The PDK used here is IHP SG13G2 with a modified .lib file: the timing, capacitance and power values were changed, while the .lef, .gds and wire RC files are unchanged. All results below are for the modified .lib, and differ from what the original PDK gives.

<file path="src/rtl/tm_lif_pkg.sv">
// -----------------------------------------------------------------------------
// tm_lif_pkg
// Shared definitions for the time-multiplexed LIF neuron array:
//   - lif_state_e : sweep controller states (idle / update / done)
//   - idx_w()     : index width helper, never returns less than 1 bit
//   - sat_add()   : unsigned add clamped to the largest w-bit value
// -----------------------------------------------------------------------------
package tm_lif_pkg;

   typedef enum logic [1:0] {
      ST_IDLE   = 2'd0,
      ST_UPDATE = 2'd1,
      ST_DONE   = 2'd2
   } lif_state_e;

   // Bits needed to index n items; a 1-bit field is kept even for n <= 2.
   function automatic int idx_w(input int n);
      if (n > 2) begin
         return $clog2(n);
      end else begin
         return 1;
      end
   endfunction

   // Unsigned add of two operands; result clamped to 2^w-1 instead of wrapping.
   // The sum is formed one bit wider than the operands so the carry is never lost.
   function automatic logic [31:0] sat_add(input logic [31:0] a,
                                           input logic [31:0] b,
                                           input int          w);
      logic [32:0] sum_v;
      logic [32:0] max_v;
      sum_v = {1'b0, a} + {1'b0, b};
      max_v = (33'd1 << w) - 33'd1;
      if (sum_v > max_v) begin
         return max_v[31:0];
      end else begin
         return sum_v[31:0];
      end
   endfunction

endpackage

</file>
<file path="src/rtl/tm_lif_array_pe.sv">
// -----------------------------------------------------------------------------
// lif_pe
// Purely combinational single-neuron update, shared by every neuron of the
// array through time multiplexing.
// Ports:
//   state      in  current membrane state
//   cur        in  input current for this frame
//   thr        in  firing threshold
//   refr       in  remaining refractory frames
//   next_state out membrane state after this frame
//   next_r     out refractory count after this frame
//   spike      out neuron fired this frame
// -----------------------------------------------------------------------------
module lif_pe
   import tm_lif_pkg::*;
#(
   parameter int STATE_W       = 8,
   parameter int CUR_W         = 8,
   parameter int LEAK_SHIFT    = 1,
   parameter int REFRAC_FRAMES = 2,
   parameter int RW            = 2
) (
   input  logic [STATE_W-1:0] state,
   input  logic [CUR_W-1:0]   cur,
   input  logic [STATE_W-1:0] thr,
   input  logic [RW-1:0]      refr,
   output logic [STATE_W-1:0] next_state,
   output logic [RW-1:0]      next_r,
   output logic               spike
);

   logic [STATE_W-1:0] leaked_s;
   logic [STATE_W-1:0] sum_s;

   assign leaked_s = state >> LEAK_SHIFT;
   assign sum_s    = STATE_W'(sat_add(32'(cur), 32'(leaked_s), STATE_W));

   // Refractory hold takes priority; otherwise integrate, compare and fire.
   always_comb begin
      next_state = '0;
      next_r     = '0;
      spike      = 1'b0;
      if (refr != '0) begin
         next_state = '0;
         next_r     = refr - RW'(1);
         spike      = 1'b0;
      end else if (sum_s >= thr) begin
         next_state = '0;
         next_r     = RW'(REFRAC_FRAMES);
         spike      = 1'b1;
      end else begin
         next_state = sum_s;
         next_r     = '0;
         spike      = 1'b0;
      end
   end

endmodule

</file>
<file path="src/rtl/tm_lif_array.sv">
// -----------------------------------------------------------------------------
// tm_lif_array
// Time-multiplexed leaky-integrate-and-fire neuron array. A frame is accepted
// on in_valid && in_ready, then one neuron is updated per clock through a
// single lif_pe; the completed spike vector is published for one DONE cycle.
// Ports:
//   clk, rst_n        clock, synchronous active-low reset
//   in_valid/in_ready frame start handshake (ready only while idle)
//   current           per-neuron currents, neuron i at [i*CUR_W +: CUR_W]
//   cfg_we/addr/data  threshold write port, accepted in any state
//   rd_addr/rd_data   registered membrane-state readback (0 if out of range)
//   spike/spike_valid last completed frame's spikes, valid pulses in DONE
//   busy              high while a frame is in progress (UPDATE or DONE)
//   spike_cnt         popcount of spike; present only with TM_LIF_SPIKE_CNT_EN
// Build option: define TM_LIF_SPIKE_CNT_EN to add the spike_cnt output.
// -----------------------------------------------------------------------------
module tm_lif_array
   import tm_lif_pkg::*;
#(
   parameter int NUM_NEURONS   = 8,
   parameter int STATE_W       = 8,
   parameter int CUR_W         = 8,
   parameter int LEAK_SHIFT    = 1,
   parameter int REFRAC_FRAMES = 2,
   parameter int THR_INIT      = 127
) (
   input  logic                             clk,
   input  logic                             rst_n,
   input  logic                             in_valid,
   output logic                             in_ready,
   input  logic [NUM_NEURONS*CUR_W-1:0]     current,
   input  logic                             cfg_we,
   input  logic [idx_w(NUM_NEURONS)-1:0]    cfg_addr,
   input  logic [STATE_W-1:0]               cfg_data,
   input  logic [idx_w(NUM_NEURONS)-1:0]    rd_addr,
   output logic [STATE_W-1:0]               rd_data,
   output logic [NUM_NEURONS-1:0]           spike,
   output logic                             spike_valid,
   output logic                             busy
`ifdef TM_LIF_SPIKE_CNT_EN
   ,
   output logic [idx_w(NUM_NEURONS+1)-1:0]  spike_cnt
`endif
);

   localparam int IW = idx_w(NUM_NEURONS);
   localparam int RW = idx_w(REFRAC_FRAMES + 1);
   localparam int CW = idx_w(NUM_NEURONS + 1);

   lif_state_e                 fsm_r;
   logic [IW-1:0]              idx_r;
   logic [NUM_NEURONS*CUR_W-1:0] cur_buf_r;
   logic [STATE_W-1:0]         state_r [NUM_NEURONS];
   logic [STATE_W-1:0]         thr_r   [NUM_NEURONS];
   logic [RW-1:0]              refr_r  [NUM_NEURONS];
   logic [NUM_NEURONS-1:0]     shadow_r;
   logic [NUM_NEURONS-1:0]     spike_r;
   logic                       spike_valid_r;
   logic                       in_ready_r;
   logic                       busy_r;
   logic [STATE_W-1:0]         rd_data_r;

   logic [STATE_W-1:0]         pe_state_s;
   logic [CUR_W-1:0]           pe_cur_s;
   logic [STATE_W-1:0]         pe_thr_s;
   logic [RW-1:0]              pe_refr_s;
   logic [STATE_W-1:0]         pe_next_state_s;
   logic [RW-1:0]              pe_next_r_s;
   logic                       pe_spike_s;
   logic [NUM_NEURONS-1:0]     shadow_next_s;
   logic                       accept_s;
   logic                       last_idx_s;
   logic                       cfg_ok_s;
   logic                       rd_ok_s;

   assign accept_s   = in_valid && in_ready_r;
   assign last_idx_s = (idx_r == IW'(NUM_NEURONS - 1));
   // Widened by one bit so the range check stays meaningful for any size.
   assign cfg_ok_s   = ({1'b0, cfg_addr} < (IW+1)'(NUM_NEURONS));
   assign rd_ok_s    = ({1'b0, rd_addr}  < (IW+1)'(NUM_NEURONS));

   // Select the operands of the neuron currently being swept.
   always_comb begin
      pe_state_s = state_r[idx_r];
      pe_cur_s   = cur_buf_r[idx_r*CUR_W +: CUR_W];
      pe_thr_s   = thr_r[idx_r];
      pe_refr_s  = refr_r[idx_r];
   end

   lif_pe #(
      .STATE_W       (STATE_W),
      .CUR_W         (CUR_W),
      .LEAK_SHIFT    (LEAK_SHIFT),
      .REFRAC_FRAMES (REFRAC_FRAMES),
      .RW            (RW)
   ) u_pe (
      .state      (pe_state_s),
      .cur        (pe_cur_s),
      .thr        (pe_thr_s),
      .refr       (pe_refr_s),
      .next_state (pe_next_state_s),
      .next_r     (pe_next_r_s),
      .spike      (pe_spike_s)
   );

   // Shadow vector including the bit being produced this cycle, so the last
   // neuron's result is part of the copy made on entry to DONE.
   always_comb begin
      shadow_next_s        = shadow_r;
      shadow_next_s[idx_r] = pe_spike_s;
   end

   // Sweep controller: handshake, neuron index and spike publication.
   always_ff @(posedge clk) begin
      if (!rst_n) begin
         fsm_r         <= ST_IDLE;
         idx_r         <= '0;
         cur_buf_r     <= '0;
         shadow_r      <= '0;
         spike_r       <= '0;
         spike_valid_r <= 1'b0;
         in_ready_r    <= 1'b1;
         busy_r        <= 1'b0;
      end else begin
         case (fsm_r)
            ST_IDLE: begin
               spike_valid_r <= 1'b0;
               if (accept_s) begin
                  cur_buf_r  <= current;
                  idx_r      <= '0;
                  shadow_r   <= '0;
                  in_ready_r <= 1'b0;
                  busy_r     <= 1'b1;
                  fsm_r      <= ST_UPDATE;
               end
            end
            ST_UPDATE: begin
               shadow_r <= shadow_next_s;
               if (last_idx_s) begin
                  spike_r       <= shadow_next_s;
                  spike_valid_r <= 1'b1;
                  idx_r         <= '0;
                  fsm_r         <= ST_DONE;
               end else begin
                  idx_r <= idx_r + IW'(1);
               end
            end
            ST_DONE: begin
               spike_valid_r <= 1'b0;
               in_ready_r    <= 1'b1;
               busy_r        <= 1'b0;
               fsm_r         <= ST_IDLE;
            end
            default: begin
               spike_valid_r <= 1'b0;
               in_ready_r    <= 1'b1;
               busy_r        <= 1'b0;
               idx_r         <= '0;
               fsm_r         <= ST_IDLE;
            end
         endcase
      end
   end

   // Per-neuron storage: state/refractory written back by the sweep, thresholds
   // by the config port. The sweep reads thr_r before this edge's write lands.
   always_ff @(posedge clk) begin
      if (!rst_n) begin
         for (int i = 0; i < NUM_NEURONS; i++) begin
            state_r[i] <= '0;
            refr_r[i]  <= '0;
            thr_r[i]   <= STATE_W'(THR_INIT);
         end
      end else begin
         if (fsm_r == ST_UPDATE) begin
            state_r[idx_r] <= pe_next_state_s;
            refr_r[idx_r]  <= pe_next_r_s;
         end
         if (cfg_we && cfg_ok_s) begin
            thr_r[cfg_addr] <= cfg_data;
         end
      end
   end

   // Registered readback; samples the pre-update value on a colliding edge.
   always_ff @(posedge clk) begin
      if (!rst_n) begin
         rd_data_r <= '0;
      end else if (rd_ok_s) begin
         rd_data_r <= state_r[rd_addr];
      end else begin
         rd_data_r <= '0;
      end
   end

`ifdef TM_LIF_SPIKE_CNT_EN
   logic [CW-1:0] cnt_s;
   logic [CW-1:0] spike_cnt_r;

   // Population count of the frame being published.
   always_comb begin
      cnt_s = '0;
      for (int i = 0; i < NUM_NEURONS; i++) begin
         cnt_s = cnt_s + CW'(shadow_next_s[i]);
      end
   end

   // Count register, updated together with spike_r.
   always_ff @(posedge clk) begin
      if (!rst_n) begin
         spike_cnt_r <= '0;
      end else if ((fsm_r == ST_UPDATE) && last_idx_s) begin
         spike_cnt_r <= cnt_s;
      end
   end

   assign spike_cnt = spike_cnt_r;
`endif

   assign in_ready    = in_ready_r;
   assign busy        = busy_r;
   assign spike       = spike_r;
   assign spike_valid = spike_valid_r;
   assign rd_data     = rd_data_r;

endmodule
</file>
<file path="config.mk">
export PLATFORM = ihp-sg13g2
export DESIGN_NAME = tm_lif_array
export DESIGN_NICKNAME = d
export VERILOG_FILES = /design/src/rtl/tm_lif_pkg.sv /design/src/rtl/tm_lif_array_pe.sv /design/src/rtl/tm_lif_array.sv
export SDC_FILE = /design/constraint.sdc
export NUM_CORES = 1
export LEC_CHECK = 0
export BUFFER_PORTS_ARGS = -buffer_cell sg13g2_buf_4
export CAP_MARGIN = 20
export CORE_MARGIN = 24
export CORE_UTILIZATION = 60
export CTS_BUF_LIST = sg13g2_buf_16
export DETAILED_ROUTE_END_ITERATION = 8
export GPL_TIMING_DRIVEN = 0
export LIB_FILES = /design/modified/sg13g2_stdcell_typ_1p20V_25C.lib
export PLACE_DENSITY = 0.82
export SYNTH_ARGS = -nofsm -noshare
export SYNTH_HDL_FRONTEND = slang
export SYNTH_HIERARCHICAL = 1
export SYNTH_SLANG_ARGS = --single-unit
</file>
<file path="constraint.sdc">
create_clock -name clk -period 4.64 [get_ports clk]
set_input_delay 0 -clock clk [delete_from_list [all_inputs] [get_ports clk]]
set_output_delay 0 -clock clk [all_outputs]
set_load 0.03 [all_outputs]
</file>
<file path="ihp-sg13g2_excerpts/config.mk">
# Excerpt of ihp-sg13g2/config.mk
# A value set with ?= is a default, which the design's own settings replace.
export DONT_USE_CELLS += \
sg13g2_lgcp_1 \
sg13g2_sighold \
sg13g2_slgcp_1 \
sg13g2_dfrbp_2
export MIN_ROUTING_LAYER    ?= Metal2
export MAX_ROUTING_LAYER    ?= Metal5
</file>
<file path="ihp-sg13g2_excerpts/tech.lef">
# Excerpt of ihp-sg13g2/lef/sg13g2_tech.lef
LAYER Metal2
  TYPE ROUTING ;
  DIRECTION VERTICAL ;
  PITCH 0.48 ;
  WIDTH 0.20 ;
END Metal2
LAYER Metal3
  TYPE ROUTING ;
  DIRECTION HORIZONTAL ;
  PITCH 0.42 ;
  WIDTH 0.20 ;
END Metal3
LAYER Metal4
  TYPE ROUTING ;
  DIRECTION VERTICAL ;
  PITCH 0.48 ;
  WIDTH 0.20 ;
END Metal4
LAYER Metal5
  TYPE ROUTING ;
  DIRECTION HORIZONTAL ;
  PITCH 0.42 ;
  WIDTH 0.20 ;
END Metal5
# Excerpt of ihp-sg13g2/lef/sg13g2_stdcell.lef
SITE CoreSite
  CLASS CORE ;
  SIZE 0.48 BY 3.78 ;
END CoreSite
</file>
<file path="ihp-sg13g2_excerpts/setRC.tcl">
# Excerpt of ihp-sg13g2/setRC.tcl
# Resistance in kohm and capacitance in pF, per um of wire. Final timing uses extracted values instead.
set_layer_rc -layer Metal2 -resistance 2.53519E-03 -capacitance 1.69121E-04
set_layer_rc -layer Metal3 -resistance 1.54329E-03 -capacitance 1.82832E-04
set_layer_rc -layer Metal4 -resistance 6.31424E-04 -capacitance 1.66454E-04
set_layer_rc -layer Metal5 -resistance 6.84051E-04 -capacitance 8.57431E-05
set_wire_rc -signal -resistance 2.07259E-03 -capacitance 1.73072E-04
set_wire_rc -clock -resistance 2.48603E-03 -capacitance 1.44812E-04
</file>
<file path="ihp-sg13g2_excerpts/modified/cells.lib">
/* Modified .lib (not the original IHP SG13G2 values) */
/* An excerpt, not the whole library; the values are the modified ones that the flow read. Cells:
   for some kinds of gate, the type with the most total area after synthesis of the first run. Some
   cells of the worst setup path after layout of the first run are included. Some of that path's
   arcs have their delay table, with only the index points near the path's slews and loads. Of an
   arc's conditions, only those that set its delay on the path are kept. The other tables are
   samples, cut to their first index points. Everything else is left out. */
/* /design/modified/sg13g2_stdcell_typ_1p20V_25C.lib (modified) */
library (sg13g2_stdcell_typ_1p20V_25C) {
  delay_model : table_lookup;
  capacitive_load_unit (1,pf);
  leakage_power_unit : "1pW";
  time_unit : "1ns";
  voltage_unit : "1V";
  nom_voltage : 1.2;
  power_lut_template (POWER_7x7ds1) {
    variable_1 : input_transition_time;
    variable_2 : total_output_net_capacitance;
  }
  lu_table_template (TIMING_DELAY_7x7ds1) {
    variable_1 : input_net_transition;
    variable_2 : total_output_net_capacitance;
  }
  power_lut_template (passive_POWER_7x1ds1) {
    variable_1 : input_transition_time;
  }
  cell (sg13g2_a21oi_1) {
    area : 9.072;
    cell_leakage_power : 66.3967;
    pin (Y) {
      direction : "output";
      function : "!((A1*A2)+B1)";
    }
    pin (A1) {
      direction : "input";
      capacitance : 0.0022303;
    }
    pin (A2) {
      direction : "input";
      capacitance : 0.00225662;
    }
    pin (B1) {
      direction : "input";
      capacitance : 0.00212993;
    }
  }
  cell (sg13g2_a221oi_1) {
    area : 14.5152;
    pin (Y) {
      direction : "output";
      function : "!((A1*A2)+(B1*B2)+C1)";
      timing () {
        related_pin : "C1";
        timing_sense : negative_unate;
        timing_type : combinational;
        when : "(!A1 * !A2 * B1 * !B2)";
        cell_rise (TIMING_DELAY_7x7ds1) {
          index_1 ("0.0186, 0.0966");
          index_2 ("0.001, 0.0234");
          values ( \
            "0.0504934, 0.189145", \
            "0.0740637, 0.215949" \
          );
        }
      }
    }
    pin (A1) {
      direction : "input";
      capacitance : 0.00219525;
    }
    pin (A2) {
      direction : "input";
      capacitance : 0.00222183;
    }
    pin (B1) {
      direction : "input";
      capacitance : 0.00216415;
    }
    pin (B2) {
      direction : "input";
      capacitance : 0.00223524;
    }
    pin (C1) {
      direction : "input";
      capacitance : 0.00211337;
    }
  }
  cell (sg13g2_and2_1) {
    area : 9.072;
    cell_leakage_power : 108.712;
    pin (X) {
      direction : "output";
      function : "(A*B)";
    }
    pin (A) {
      direction : "input";
      capacitance : 0.00264426;
    }
    pin (B) {
      direction : "input";
      capacitance : 0.00263756;
    }
  }
  cell (sg13g2_and3_1) {
    area : 12.7008;
    pin (X) {
      direction : "output";
      function : "(A*B*C)";
      timing () {
        related_pin : "C";
        timing_sense : positive_unate;
        timing_type : combinational;
        cell_fall (TIMING_DELAY_7x7ds1) {
          index_1 ("0.0186, 0.0966");
          index_2 ("0.001, 0.0234");
          values ( \
            "0.0559911, 0.103524", \
            "0.0871544, 0.13527" \
          );
        }
      }
    }
    pin (A) {
      direction : "input";
      capacitance : 0.00263715;
    }
    pin (B) {
      direction : "input";
      capacitance : 0.00261499;
    }
    pin (C) {
      direction : "input";
      capacitance : 0.00262338;
    }
  }
  cell (sg13g2_buf_8) {
    area : 23.5872;
    cell_leakage_power : 360.199;
    pin (X) {
      direction : "output";
      function : "A";
      timing () {
        related_pin : "A";
        timing_sense : positive_unate;
        timing_type : combinational;
        cell_rise (TIMING_DELAY_7x7ds1) {
          index_1 ("0.0186, 0.0966");
          index_2 ("0.001, 0.1872, 0.312");
          values ( \
            "0.0368745, 0.0849493, 0.113901", \
            "0.0618278, 0.110679, 0.139533" \
          );
        }
      }
    }
    pin (A) {
      direction : "input";
      capacitance : 0.0077092;
    }
  }
  cell (sg13g2_dfrbpq_1) {
    area : 48.9888;
    cell_leakage_power : 311.415;
    pin (Q) {
      direction : "output";
      function : "IQ";
      timing () {
        related_pin : "CLK";
        timing_sense : non_unate;
        timing_type : rising_edge;
        cell_rise (TIMING_DELAY_7x7ds1) {
          index_1 ("0.0186, 0.0966");
          index_2 ("0.001, 0.0234, 0.039");
          values ( \
            "0.12036, 0.170598, 0.203951", \
            "0.14929, 0.199971, 0.233413" \
          );
        }
      }
    }
    pin (CLK) {
      direction : "input";
      capacitance : 0.00252041;
      internal_power () {
        rise_power (passive_POWER_7x1ds1) {
          index_1 ("0.0186, 0.0966");
          values ( \
            "0.0108259, 0.0104473" \
          );
        }
      }
    }
    pin (D) {
      direction : "input";
      capacitance : 0.00129185;
    }
    pin (RESET_B) {
      direction : "input";
      capacitance : 0.00462886;
    }
    ff (IQ,IQN) {
      clear : "RESET_B'";
      clocked_on : "CLK";
      next_state : "D";
    }
  }
  cell (sg13g2_inv_1) {
    area : 5.4432;
    cell_leakage_power : 52.2927;
    pin (Y) {
      direction : "output";
      function : "!(A)";
      timing () {
        related_pin : "A";
        timing_sense : negative_unate;
        timing_type : combinational;
        cell_fall (TIMING_DELAY_7x7ds1) {
          index_1 ("0.0186, 0.0966, 0.174");
          index_2 ("0.001, 0.0234");
          values ( \
            "0.0131233, 0.0476178", \
            "0.0261916, 0.077781", \
            "0.0332685, 0.100251" \
          );
        }
      }
    }
    pin (A) {
      direction : "input";
      capacitance : 0.0026954;
    }
  }
  cell (sg13g2_mux2_1) {
    area : 18.144;
    cell_leakage_power : 125.633;
    pin (X) {
      direction : "output";
      function : "(!S*A0)+(S*A1)";
      internal_power () {
        related_pin : "S";
        rise_power (POWER_7x7ds1) {
          index_1 ("0.0186, 0.0966");
          index_2 ("0.001, 0.0234");
          values ( \
            "0.00816909, 0.00851163", \
            "0.00808689, 0.00841206" \
          );
        }
      }
    }
    pin (A0) {
      direction : "input";
      capacitance : 0.00264152;
    }
    pin (A1) {
      direction : "input";
      capacitance : 0.00274038;
    }
    pin (S) {
      direction : "input";
      capacitance : 0.00479779;
    }
  }
  cell (sg13g2_mux4_1) {
    area : 38.1024;
    pin (X) {
      direction : "output";
      function : "(A0*(!S0*!S1))+(A1*(S0*!S1))+(A2*(!S0*S1))+(A3*(S0*S1))";
      timing () {
        related_pin : "S0";
        timing_sense : negative_unate;
        timing_type : combinational;
        when : "(A2 * !A3 * S1)";
        cell_fall (TIMING_DELAY_7x7ds1) {
          index_1 ("0.174, 0.3294");
          index_2 ("0.001, 0.0234, 0.039");
          values ( \
            "0.161005, 0.211048, 0.235784", \
            "0.184046, 0.233971, 0.258606" \
          );
        }
      }
    }
    pin (A0) {
      direction : "input";
      capacitance : 0.00264328;
    }
    pin (A1) {
      direction : "input";
      capacitance : 0.00262175;
    }
    pin (A2) {
      direction : "input";
      capacitance : 0.002642;
    }
    pin (A3) {
      direction : "input";
      capacitance : 0.00270067;
    }
    pin (S0) {
      direction : "input";
      capacitance : 0.00783634;
    }
    pin (S1) {
      direction : "input";
      capacitance : 0.00476715;
    }
  }
  cell (sg13g2_nand2_1) {
    area : 7.2576;
    cell_leakage_power : 59.3093;
    pin (Y) {
      direction : "output";
      function : "!(A*B)";
      timing () {
        related_pin : "A";
        timing_sense : negative_unate;
        timing_type : combinational;
        cell_rise (TIMING_DELAY_7x7ds1) {
          index_1 ("0.0186, 0.0966, 0.174");
          index_2 ("0.001, 0.0234, 0.039");
          values ( \
            "0.013858, 0.0529848, 0.0793586", \
            "0.0266604, 0.0790029, 0.106318", \
            "0.0330494, 0.0996179, 0.130195" \
          );
        }
      }
    }
    pin (A) {
      direction : "input";
      capacitance : 0.00285707;
    }
    pin (B) {
      direction : "input";
      capacitance : 0.00294834;
    }
  }
  cell (sg13g2_nor3_1) {
    area : 9.072;
    cell_leakage_power : 45.6404;
    pin (Y) {
      direction : "output";
      function : "!(A+B+C)";
    }
    pin (A) {
      direction : "input";
      capacitance : 0.00331208;
    }
    pin (B) {
      direction : "input";
      capacitance : 0.00332449;
    }
    pin (C) {
      direction : "input";
      capacitance : 0.00318864;
    }
  }
  cell (sg13g2_nor4_1) {
    area : 10.8864;
    pin (Y) {
      direction : "output";
      function : "!(A+B+C+D)";
      timing () {
        related_pin : "B";
        timing_sense : negative_unate;
        timing_type : combinational;
        cell_rise (TIMING_DELAY_7x7ds1) {
          index_1 ("0.0186, 0.0966");
          index_2 ("0.001, 0.0234, 0.039");
          values ( \
            "0.0799006, 0.272028, 0.403962", \
            "0.0979452, 0.290957, 0.423323" \
          );
        }
      }
    }
    pin (A) {
      direction : "input";
      capacitance : 0.00328543;
    }
    pin (B) {
      direction : "input";
      capacitance : 0.0033033;
    }
    pin (C) {
      direction : "input";
      capacitance : 0.00326956;
    }
    pin (D) {
      direction : "input";
      capacitance : 0.00311585;
    }
  }
  cell (sg13g2_o21ai_1) {
    area : 9.072;
    cell_leakage_power : 73.4512;
    pin (Y) {
      direction : "output";
      function : "!((A1+A2)*B1)";
      timing () {
        related_pin : "A1";
        timing_sense : negative_unate;
        timing_type : combinational;
        cell_rise (TIMING_DELAY_7x7ds1) {
          index_1 ("0.0186, 0.0966");
          index_2 ("0.001, 0.0234");
          values ( \
            "0.0521364, 0.174429", \
            "0.0743717, 0.199705" \
          );
        }
      }
      internal_power () {
        related_pin : "B1";
        rise_power (POWER_7x7ds1) {
          index_1 ("0.0186, 0.0966, 0.174");
          index_2 ("0.001, 0.0234, 0.039");
          values ( \
            "0.00222672, 0.00290197, 0.00289195", \
            "0.00202507, 0.00259164, 0.00264287", \
            "0.00222003, 0.00240144, 0.00258072" \
          );
        }
      }
    }
    pin (A1) {
      direction : "input";
      capacitance : 0.0032704;
    }
    pin (A2) {
      direction : "input";
      capacitance : 0.00324038;
    }
    pin (B1) {
      direction : "input";
      capacitance : 0.00311334;
    }
  }
  cell (sg13g2_or2_1) {
    area : 9.072;
    cell_leakage_power : 60.8944;
    pin (X) {
      direction : "output";
      function : "(A+B)";
      timing () {
        related_pin : "A";
        timing_sense : positive_unate;
        timing_type : combinational;
        cell_rise (TIMING_DELAY_7x7ds1) {
          index_1 ("0.0186, 0.0966");
          index_2 ("0.001, 0.0234");
          values ( \
            "0.0417114, 0.0905323", \
            "0.0692125, 0.118421" \
          );
        }
      }
    }
    pin (A) {
      direction : "input";
      capacitance : 0.00192563;
    }
    pin (B) {
      direction : "input";
      capacitance : 0.00179175;
    }
  }
  cell (sg13g2_tiehi) {
    area : 7.2576;
    cell_leakage_power : 40.0656;
    pin (L_HI) {
      direction : "output";
      function : "1";
    }
  }
  cell (sg13g2_xnor2_1) {
    area : 14.5152;
    cell_leakage_power : 118.808;
    pin (Y) {
      direction : "output";
      function : "!(A^B)";
      timing () {
        related_pin : "A";
        timing_sense : non_unate;
        timing_type : combinational;
        cell_rise (TIMING_DELAY_7x7ds1) {
          index_1 ("0.0186, 0.0966, 0.174");
          index_2 ("0.001, 0.0234, 0.039");
          values ( \
            "0.042429, 0.145404, 0.215551", \
            "0.0639115, 0.170495, 0.240926", \
            "0.0772568, 0.192166, 0.263206" \
          );
        }
      }
    }
    pin (A) {
      direction : "input";
      capacitance : 0.00517205;
    }
    pin (B) {
      direction : "input";
      capacitance : 0.00468125;
    }
  }
}
</file>
# results with the modified .lib
## Yosys cells after proc, flatten, opt, wreduce, memory -nomap -nowiden

Memories as Yosys holds them, arrays and structs flattened. A register that Yosys moved wholly into a read port is not among the register bits.
Index checks and enable logic that the tools add are counted.
Widths: inputs -> output; s select.

| storage, ports and cells | value |
|---|---|
| logic and storage cells | 86 |
| output and inout port bits | 19 |
| bits in writable memories | 144 |
| bits in registers | 88 |
| input bits | 82 |
| memories kept | 3 |

| cells by class | value |
|---|---|
| $add $sub $neg | 3 |
| muxes and demuxes | 44 |
| reductions and logical operators | 16 |
| magnitude comparators | 4 |
| equality and inequality tests | 5 |
| bitwise operators | 2 |
| shift operators | 1 |

Memory list:

| name | depth | bits a word | read ports | clocked after memory_dff | write ports | RTL line | source |
|---|---|---|---|---|---|---|---|
| state_r | 8 | 8 | 2 | 2 | 8 | tm_lif_array.sv:53 | `logic [STATE_W-1:0] state_r [NUM_NEURONS];` |
| thr_r | 8 | 8 | 1 | 1 | 8 | tm_lif_array.sv:54 | `logic [STATE_W-1:0] thr_r [NUM_NEURONS];` |
| refr_r | 8 | 2 | 1 | 1 | 8 | tm_lif_array.sv:55 | `logic [RW-1:0] refr_r [NUM_NEURONS];` |

Operators by type and width:

| operator | count |
|---|---|
| $shiftx 64x7->8 | 1 |
| $mux 8 | 6 |
| $mux 3 | 11 |
| $pmux 8 s2 | 1 |
| $reduce_or 8->1 | 2 |
| $mux 1 | 15 |
| $reduce_and 2->1 | 7 |
| $mux 2 | 5 |
| $add 8x7->9 | 1 |
| $gt 9x8->1 const B | 1 |
| $pmux 3 s3 | 1 |
| $bwmux 8 | 1 |
| $ge 8x8->1 | 1 |
| $lt 3x4->1 const B | 1 |
| $ne 2x2->1 const B | 2 |
| $pmux 1 s2 | 2 |
| $pmux 2 s2 | 1 |
| $reduce_bool 2->1 | 2 |
| $add 3x1->3 const B | 1 |
| $demux 1 s3 | 1 |
| $eq 3x3->1 const B | 1 |
| $ge 3x1->1 const B | 1 |
| $eq 2x1->1 const B | 1 |
| $eq 2x2->1 const B | 1 |
| other kinds (6) | 8 |

## Depth between registers and ports, before layout

Gate-level depths: netlist of the first run.

| logic depth | value |
|---|---|
| depth in word-level cells | 9 |
| depth in mapped cells | 18 |
| depth with buffers taken out | 13 |

## Cells and area by module

Netlist of the first run, hierarchy kept.

By module, submodules not included:

| module | seq. area each (µm²) | cells each | instances | area each (µm²) |
|---|---|---|---|---|
| tm_lif_array | 11855.3 | 1061 | 1 | 22814.2 |
| lif_pe | 0.0 | 159 | 1 | 1527.6 |

## Least setup slack after synthesis of the first run

Ideal clock, no wire load.

| timing | value |
|---|---|
| path kind | flip-flop to flip-flop |
| start | register (tool-made name) |
| end | memory state_r[1][6] |
| required time | 4546 ps |
| arrival | 1585 ps |
| clock period less this slack | 1679 ps |
| stages on the path, launching flop included | 17 |
| buffers on the path | 5 |
| setup time | 94 ps |
| slack | 2961 ps |
| path through | dfrbpq_1 > buf_2 > buf_4 > mux4_1 > mux2_1 > a221oi_1 > a221oi_1 > buf_2 > nor3_1 > nor3_1 > a221oi_1 > a221oi_1 > buf_4 > nor4_2 > buf_1 > inv_1 > o21ai_1 |

RTL lines:

| what | RTL line |
|---|---|
| end: declaration | tm_lif_array.sv:53 |

## Use of the excerpt's cells after synthesis of the first run

Cells by type:

| cell type | count | total area (µm²) |
|---|---|---|
| dfrbpq_1 | 242 | 11855.3 |
| mux2_1 | 165 | 2993.8 |
| mux4_1 | 68 | 2591.0 |
| o21ai_1 | 113 | 1025.1 |
| nand2_1 | 135 | 979.8 |
| and2_1 | 89 | 807.4 |
| buf_8 | 18 | 424.6 |
| inv_1 | 44 | 239.5 |
| a21oi_1 | 22 | 199.6 |
| nor3_1 | 20 | 181.4 |
| a221oi_1 | 8 | 116.1 |
| xnor2_1 | 8 | 116.1 |
| or2_1 | 5 | 45.4 |
| nor4_1 | 3 | 32.7 |
| and3_1 | 1 | 12.7 |
| tiehi | 1 | 7.3 |
| other types (21) | 278 | 2714.2 |
| all cells | 1220 | 24341.8 |

## Slew, load and delay along the final worst setup path of the first run

Loads are pin plus wire capacitance. Wire resistance can move a delay away from a plain table lookup.

| launch | value |
|---|---|
| path kind | flip-flop to flip-flop |
| launch clock arrival | 0.1538 ns |

Arc by arc:

| cell type | timing arc | transitions | wire delay to the input (ns) | input transition (ns) | load capacitance (pF) | arc delay (ns) | arrival at the output (ns) |
|---|---|---|---|---|---|---|---|
| dfrbpq_1 | CLK->Q | rise->rise | 0.0000 | 0.0143 | 0.0088 | 0.1362 | 0.2900 |
| buf_8 | A->X | rise->rise | 0.0001 | 0.0351 | 0.0403 | 0.0520 | 0.3422 |
| buf_8 | A->X | rise->rise | 0.0004 | 0.0217 | 0.0510 | 0.0497 | 0.3923 |
| buf_1 | A->X | rise->rise | 0.0006 | 0.0246 | 0.1019 | 0.2193 | 0.6122 |
| buf_4 | A->X | rise->rise | 0.0017 | 0.2742 | 0.0345 | 0.1319 | 0.7457 |
| buf_1 | A->X | rise->rise | 0.0002 | 0.0388 | 0.0892 | 0.2020 | 0.9479 |
| mux4_1 | S0->X | rise->fall | 0.0004 | 0.2412 | 0.0072 | 0.1847 | 1.1331 |
| mux2_1 | A1->X | fall->fall | 0.0001 | 0.0327 | 0.0274 | 0.1155 | 1.2487 |
| and3_1 | C->X | fall->fall | 0.0009 | 0.0632 | 0.0075 | 0.0877 | 1.3374 |
| a221oi_1 | C1->Y | fall->rise | 0.0000 | 0.0284 | 0.0141 | 0.1349 | 1.4723 |
| a221oi_1 | A2->Y | rise->fall | 0.0002 | 0.1953 | 0.0036 | 0.1082 | 1.5807 |
| buf_2 | A->X | fall->fall | 0.0000 | 0.0739 | 0.0298 | 0.0828 | 1.6636 |
| nor3_1 | C->Y | fall->rise | 0.0004 | 0.0386 | 0.0126 | 0.1194 | 1.7834 |
| nor2_1 | B->Y | rise->fall | 0.0001 | 0.1418 | 0.0039 | 0.0444 | 1.8279 |
| nor4_1 | B->Y | fall->rise | 0.0000 | 0.0297 | 0.0125 | 0.1809 | 2.0088 |
| a221oi_1 | A2->Y | rise->fall | 0.0002 | 0.1903 | 0.0038 | 0.1082 | 2.1172 |
| buf_4 | A->X | fall->fall | 0.0000 | 0.0742 | 0.0399 | 0.0765 | 2.1937 |
| nor4_2 | A->Y | fall->rise | 0.0005 | 0.0297 | 0.0146 | 0.1416 | 2.3358 |
| buf_1 | A->X | rise->rise | 0.0004 | 0.1293 | 0.0380 | 0.1308 | 2.4670 |
| inv_1 | A->Y | rise->fall | 0.0012 | 0.1060 | 0.0081 | 0.0440 | 2.5122 |
| o21ai_1 | A1->Y | fall->rise | 0.0000 | 0.0304 | 0.0034 | 0.0687 | 2.5809 |

| at the end point | value |
|---|---|
| arrival | 2.5809 ns |
| required time | 4.6951 ns |
| slack | 2.1142 ns |

# results with the modified .lib
==> impl_metrics.json, run 1 <==
{
  "status": "finished clean",
  "grt_pass1_vias": 10500,
  "first_pass_iters": 5,
  "path_max_fanout": 8,
  "p_leak_uw": 0.521,
  "syn_to_final_growth_pct": 23.0,
  "tightest_slew_ps": 329,
  "cts_tree": "built",
  "max_stage_delay_ps": 220,
  "p_int_uw": 4110,
  "critPathTopFamily": "buffers and inverters",
  "maxSlewHeadroom": 0.869,
  "drv_fanout": 0,
  "h-tree-depth": 3,
  "min_period_ps": 2530,
  "taps": 0,
  "skew_ps": 4.18,
  "drv_slew": 0,
  "p_comb_frac": 0.082,
  "start_util": 0.615,
  "required_ps": 4700,
  "hold_ws_ps": 23.8,
  "cts_buffers": 40,
  "switchingPower_uw": 831,
  "crit_type": "reg2reg",
  "routed_wirelength_um": 54700,
  "nets": 1752,
  "worst-path-buf-inv": 9,
  "vias_per_cell": 6.19,
  "dr_total_vias": 10300,
  "drive_gt1_frac": 0.129,
  "path_clk_slew_ps": 20,
  "grt-ovfl-total": 0,
  "p_seq_frac": 0.567,
  "drtIter0Drc": 758,
  "grt_first_pass_wirelength_um": 82000,
  "cts_root_buf": "buf_16",
  "maxCapViolations": 0,
  "yosys_warnings": 4,
  "switching_share": 0.168,
  "antenna_found_initial": 0,
  "rsz0062_at_grt": "no",
  "num_antenna_cells": 0,
  "cts_buffer_depth": 3,
  "clock_power_share": 0.351,
  "dpl.hpwl_um": 42300,
  "cts_hold_buf": 6,
  "cts_resized": 0,
  "wire_per_inst_um": 32.7,
  "io_pins": 101,
  "fmax_ghz": 0.396,
  "rows": 52,
  "period_share": 0.544,
  "end_kind": "flip-flop",
  "power_density_mw_per_mm2": 166,
  "cts_setup_buffers": 0,
  "grt_max_degree": 9,
  "postSynthCellCount": 1217,
  "numPortBuffers": 87,
  "dieArea_sq_mm": 0.0620,
  "vdd_drop_max_mv": 3.02,
  "drc": 0,
  "fin_setup_tns_ps": 0,
  "hold_viol": 0,
  "grt_util_all_layers": 0.116,
  "cp_cell_sequence": "buf_8 > buf_8 > buf_1 > buf_4 > buf_1 > mux4_1 > mux2_1 > and3_1 > a221oi_1 > a221oi_1 > buf_2 > nor3_1 > nor2_1 > nor4_1 > a221oi_1 > buf_4 > nor4_2 > buf_1 > inv_1 > o21ai_1",
  "synth.avg_cell_area_sq_um": 19.9,
  "total_power_uw": 4940,
  "cp_data_arrival_time_ps": 2580,
  "dieWidth_um": 249,
  "cts.sinks": 242,
  "coreArea_sq_mm": 0.0394,
  "ant_nets": 0,
  "utilization": 0.756,
  "syn_area_sq_mm": 0.0242,
  "worstSetupStartpointType": "flip-flop",
  "crit_slowest_cell": "buf_1",
  "gp_congestion": 0.505,
  "finalSetupViolCount": 0,
  "insertion_delay_ps": 160,
  "hold_class": "in2reg",
  "fp.dieH_um": 249
}
## flip-flops by register name, indices dropped and copies added, names as in the netlist, named ones only
register and flops:
busy 1, cur_buf_r 64, fsm_r 2, idx_r 3, in_ready 1, rd_data 8, refr_r 16, shadow_r 7
spike 8, spike_valid 1, state_r 64, thr_r 64
## placed cells by master (no fill, tap or decap), types with 18 or more instances in the layout
cell type	instances
nor3_1	20
mux4_1	66
tiehi	242
nand2_1	135
a21oi_1	22
buf_8	18
buf_2	27
o21ai_1	113
buf_16	42
mux2_1	164
nor2_1	19
inv_1	44
nand2b_1	65
and2_1	89
buf_1	128
dfrbpq_1	242
nand3_1	28
buf_4	103
## final cells by class
cell class / count / area [sq um]
plain buffers: 113 / 1280
inverters: 44 / 240
multi-input cells: 817 / 10900
tie cells: 242 / 1760
repair buffers: 170 / 1930
flip-flops and latches: 242 / 11900
fillers: 1618 / 9610
clock buffers: 42 / 1910
## path summary, 6_finish.rpt
check                                    from                     endpoint  slack, ps  cells after the start
setup reg to reg        idx_r[0]$_SDFFE_PN0P_  state_r[1][1]$_SDFFCE_PN0P_       2110                     20
hold reg to reg   state_r[1][0]$_SDFFCE_PN0P_  state_r[1][0]$_SDFFCE_PN0P_        210                      2
hold / removal                    current[53]   cur_buf_r[53]$_SDFFE_PN0P_         20                      3
setup / recovery        idx_r[0]$_SDFFE_PN0P_  state_r[1][1]$_SDFFCE_PN0P_       2110                     20
## per-layer routing
| metal | global-route usage | up-vias | routed length [um] |
|---|---|---|---|
| Metal1 | - | 5150 | - |
| Metal2 | 0.300 | 4802 | 28900 |
| Metal3 | 0.178 | 382 | 23300 |
| Metal4 | 0.000140 | 8 | 2440 |
| Metal5 | 0 | - | 62 |
## stage by stage
| step | setup WS, ps | instance area (sq um) | cells |
|---|---|---|---|
| finish | 2110 | 29800 | 1670 |
| global route | 1890 | 29800 | 1670 |
| CTS | 2120 | 29800 | 1669 |
| detailed placement | 2140 | 27800 | 1621 |
| global placement | 2560 | 27300 | 1545 |
| floorplan | 2970 | 26000 | 1458 |
## power by group through the flow
| stage | Clock [uW] | Sequential [uW] | Combinational, uW |
|---|---|---|---|
| CTS | 1730 | 2800 | 398 |
| global route | 1810 | 2800 | 436 |
| finish | 1730 | 2800 | 405 |
| detailed placement | 0 | 2810 | 392 |
| floorplan | 0 | 2810 | 274 |
| global placement | 0 | 2810 | 368 |
## worst min-delay path: cells and delay by family
kind	cells	cell delay, ps
simple gates	1	50
buf+inv	1	40
mux	1	60
Note: power is estimated with default switching activity, not from simulation.
==> inputs of run 2 (changes only) <==
CORE_UTILIZATION = 55   (was 60)
PLACE_DENSITY = 0.79   (was 0.82)
clock period = 2.3 ns   (was 4.64 ns; I/O delays follow)
# results with the modified .lib
==> impl_metrics.json, run 2 (synthesis gave the netlist of run 1 again) <==
{
  "status": "finished clean",
  "cp_data_arrival_time_ps": 2230,
  "fmax_ghz": 0.460,
  "route.metal4.wl_um": 1960,
  "num_antenna_cells": 0,
  "grt_util_all_layers": 0.109,
  "dr_wl_metal3_um": 23700,
  "grt_pass1_vias": 10600,
  "utilization": 0.706,
  "cts_buffer_depth": 3,
  "hold_ws_ps": 26.0,
  "routed_wirelength_um": 55200,
  "grt-ovfl-total": 0,
  "path_clk_slew_ps": 20,
  "p_leak_uw": 0.660,
  "maxSlewHeadroom": 0.887,
  "drtIter0Drc": 679,
  "path_max_fanout": 8,
  "hold_class": "in2reg",
  "fp.dieH_um": 258,
  "worstSetupStartpointType": "flip-flop",
  "dp.cells": 1621,
  "vdd_drop_max_mv": 5.16,
  "drc": 0,
  "first_pass_iters": 5,
  "dieArea_sq_mm": 0.0665,
  "min_from": "current[61]",
  "dpl.hpwl_um": 42500,
  "maxCapViolations": 0,
  "drt-metal2-wl_um": 29500,
  "cts.sinks": 242,
  "r2r_start": "idx_r[0]$_SDFFE_PN0P_",
  "skew_ps": 3.20,
  "ant_nets": 0,
  "hold_viol": 0,
  "rows": 54,
  "required_ps": 2360,
  "vias_per_cell": 6.06,
  "end_kind": "flip-flop",
  "dieWidth_um": 258,
  "drv_slew": 0,
  "cts_buffers": 40,
  "period_share": 0.945,
  "coreArea_sq_mm": 0.0428,
  "start_util": 0.566,
  "antenna_found_initial": 0,
  "power_density_mw_per_mm2": 330,
  "drive_gt1_frac": 0.136,
  "gp_congestion": 0.474,
  "h-tree-depth": 3,
  "finalSetupViolCount": 0,
  "syn_to_final_growth_pct": 24.6,
  "grt_first_pass_wirelength_um": 81400,
  "taps": 0,
  "grt_max_degree": 9,
  "numPortBuffers": 87,
  "min_period_ps": 2170,
  "tightest_slew_ps": 282,
  "drv_fanout": 0,
  "wire_per_inst_um": 32.6,
  "worstSetupStartpoint": "idx_r[0]$_SDFFE_PN0P_",
  "cts_root_buf": "buf_16",
  "top_regs": "cur_buf_r (64), state_r (64), thr_r (64)",
  "final_cell_mix": "dfrbpq_1, tiehi, mux2_1",
  "crit_type": "reg2reg",
  "nets": 1775,
  "setup_ws_ps": 127,
  "layout.cells.non_filler": 1693,
  "cts_tree": "built",
  "pre_cts_ws_ps": -200,
  "io_pins": 101,
  "dr_total_vias": 10300,
  "insertion_delay_ps": 160,
  "total_power_uw": 9980
}
## run 2: metal layers
layer | vias to the layer above | part of all wire | global-route usage
Metal1 | 5185 | - | -
Metal2 | 4772 | 0.53 | 0.272
Metal3 | 298 | 0.43 | 0.171
Metal4 | 4 | 0.035 | 0.00255
Metal5 | - | 0.0013 | 0
## run 2: power breakdown
| part | internal (uW) | total [uW] | switching (uW) |
|---|---|---|---|
| sequential | 5610 | 5650 | 38.9 |
| combinational | 426 | 845 | 419 |
| clock | 2260 | 3480 | 1220 |
| total | 8300 | 9980 | 1670 |
## run 2: what timing repair did
item                       in CTS  in global routing
setup buffers                   1                  4
hold buffers                   21                  4
resized for setup               6                 10
hold endpoints to repair       26                  4
setup endpoints to repair      70                 67
pin swaps                       1                  1
## run 2: area by class of cell
| cell class | instances | area (sq um) |
|---|---|---|
| clock buffer | 42 | 1910 |
| sequential | 242 | 11900 |
| inverter | 44 | 240 |
| multi-input combinational | 817 | 10900 |
| buffer | 113 | 1290 |
| fill | 1817 | 12600 |
| timing repair buffer | 193 | 2280 |
| tie | 242 | 1760 |
## run 2: final timing paths
path | depth (start not counted) | to | slack [ps]
min | 3 | cur_buf_r[61]$_SDFFE_PN0P_ | 30
min reg2reg | 2 | spike[6]$_SDFFE_PN0P_ | 210
max reg2reg | 19 | state_r[1][3]$_SDFFCE_PN0P_ | 130
max | 19 | state_r[1][3]$_SDFFCE_PN0P_ | 130
## run 2: through the flow
step / TNS (ps) / instance area (sq um)
after floorplan: 0 / 26000
after global placement: 0 / 27300
after detailed placement: -7690 / 27800
after CTS: 0 / 30100
after global routing: -0.909 / 30200
final: 0 / 30200
## run 2: critical path, stage by stage (launching register included)
cell	delay, ps
dfrbpq_1	140
buf_8	50
buf_8	50
buf_4	100
buf_4	80
buf_2	120
mux4_1	170
mux2_1	120
and3_1	80
a221oi_1	130
a221oi_1	150
o21ai_1	100
nand3_1	80
a221oi_1	160
a221oi_1	90
buf_4	80
nor4_2	150
buf_2	110
inv_1	30
o21ai_1	70
==> inputs of run 3 (changes only) <==
==> constraint.sdc (replaced) <==
create_clock -name clk -period 2.3 [get_ports clk]
set_input_delay 0.46 -clock clk [delete_from_list [all_inputs] [get_ports clk]]
set_output_delay 0.46 -clock clk [all_outputs]
set_load 0.03 [all_outputs]
# results with the modified .lib
==> impl_metrics.json, run 3 (synthesis gave the netlist of run 1 again) <==
{
  "status": "finished clean",
  "utilization": 0.696,
  "hold_viol": 0,
  "clock_power_share": 0.350,
  "numPortBuffers": 87,
  "maxSlewHeadroom": 0.891,
  "final_cell_mix": "dfrbpq_1, tiehi, mux2_1",
  "wire_per_inst_um": 32.6,
  "cts_buffer_depth": 3,
  "drv_fanout": 0,
  "dieWidth_um": 258,
  "detailed_place.area_sq_mm": 0.0278,
  "rows": 54,
  "grtUsagemetal3": 0.171,
  "drive_gt1_frac": 0.138,
  "min_period_ps": 2170,
  "drtIter0Drc": 618,
  "syn_to_final_growth_pct": 22.9,
  "p_comb_frac": 0.082,
  "hold_class": "reg2reg",
  "dr_total_vias": 10100,
  "coreArea_sq_mm": 0.0428,
  "fillCellCount": 1873,
  "vdd_drop_max_mv": 5.15,
  "grt.busiest_layer": "Metal2",
  "switchingPower_uw": 1660,
  "io_pins": 101,
  "crit_type": "reg2reg",
  "fmax_ghz": 0.461,
  "period_share": 0.944,
  "taps": 0,
  "hold_ws_ps": 208,
  "p_seq_frac": 0.568,
  "cts_buffers": 40,
  "insertion_delay_ps": 160,
  "gp_congestion": 0.474,
  "metal4_usage": 0.00183,
  "nets": 1750,
  "grt_first_pass_wirelength_um": 80400,
  "p_leak_uw": 0.669,
  "total_power_uw": 9940,
  "dp.cells": 1621,
  "fp.dieH_um": 258,
  "start_util": 0.566,
  "layout.cells.non_filler": 1668,
  "num_antenna_cells": 0,
  "skew_ps": 5.41,
  "power_density_mw_per_mm2": 334,
  "cts.sinks": 242,
  "h-tree-depth": 3,
  "maxCapViolations": 0,
  "top_regs": "cur_buf_r (64), state_r (64), thr_r (64)",
  "cts_tree": "built",
  "grt_util_all_layers": 0.107,
  "vias_per_cell": 6.05,
  "final_area_sq_mm": 0.0298,
  "grt_use_metal2": 0.267,
  "dieArea_sq_mm": 0.0665,
  "required_ps": 2360,
  "drv_slew": 0,
  "grt_max_degree": 9,
  "worstSetupStartpointType": "flip-flop",
  "first_pass_iters": 5,
  "grt_pass1_vias": 10600,
  "dpl.hpwl_um": 42500,
  "grt-ovfl-total": 0,
  "path_clk_slew_ps": 20,
  "end_kind": "flip-flop",
  "switching_share": 0.167,
  "routed_wirelength_um": 54400,
  "antenna_found_initial": 0,
  "ant_nets": 0,
  "p_int_uw": 8280,
  "drc": 0,
  "tightest_slew_ps": 274,
  "cp_data_arrival_time_ps": 2230,
  "finalSetupViolCount": 0,
  "cts_root_buf": "buf_16",
  "path_max_fanout": 8
}
==> run 3: per-layer routing <==
layer	wire length, um	vias up	part of all wire
Metal1	-	5133	-
Metal5	33	-	0.00061
Metal3	23500	281	0.43
Metal2	29100	4675	0.54
Metal4	1730	3	0.032
==> run 3: final cells by class <==
| type | count | area, sq um | area share |
|---|---|---|---|
| sequential | 242 | 11900 | 0.398 |
| multi-input combinational | 817 | 10900 | 0.366 |
| clock buffer | 42 | 1910 | 0.0639 |
| timing repair buffer | 168 | 1870 | 0.0627 |
| tie | 242 | 1760 | 0.0589 |
| buffer | 113 | 1290 | 0.0432 |
| inverter | 44 | 240 | 0.00803 |
==> run 3: power groups by stage <==
| stage | registers (uW) | logic, uW | clock network [uW] |
|---|---|---|---|
| 2_1_floorplan | 5660 | 552 | 0 |
| 3_3_place_gp | 5670 | 747 | 0 |
| 3_5_place_dp | 5680 | 791 | 0 |
| 4_1_cts | 5650 | 797 | 3490 |
| 5_1_grt | 5660 | 875 | 3630 |
| 6_report | 5650 | 816 | 3480 |
==> run 3: path summary, 6_finish.rpt <==
kind / start / endpoint / slack, ps / cells past startpoint
worst max-delay path: idx_r[0]$_SDFFE_PN0P_ / state_r[1][3]$_SDFFCE_PN0P_ / 130 / 20
worst min-delay path: state_r[2][0]$_SDFFCE_PN0P_ / state_r[2][0]$_SDFFCE_PN0P_ / 210 / 2
worst max register to register: idx_r[0]$_SDFFE_PN0P_ / state_r[1][3]$_SDFFCE_PN0P_ / 130 / 20
worst min register to register: state_r[2][0]$_SDFFCE_PN0P_ / state_r[2][0]$_SDFFCE_PN0P_ / 210 / 2
==> run 3: what timing repair did <==
item,4_1_cts,5_1_grt
setup buffers,1,4
resized for setup,6,10
pin swaps,1,1
endpoints found under the setup margin,70,67
hold buffers,0,0
==> run 3: worst max-delay path: stages, from the launching register on <==
cell	delay, ps
dfrbpq_1	140
buf_8	50
buf_8	50
buf_4	100
buf_4	80
buf_2	120
mux4_1	170
mux2_1	110
and3_1	80
a221oi_1	130
a221oi_1	110
buf_2	90
nor3_2	80
nor3_1	90
a221oi_1	120
a221oi_1	100
buf_4	80
nor4_2	150
buf_2	110
inv_1	30
o21ai_1	70
==> run 3: stage by stage <==
step                setup TNS (ps)  setup WS (ps)
floorplan                        0            627
global placement                 0            212
detailed placement           -7690           -200
CTS                              0           4.55
global route                -0.911         -0.911
finish                           0            130
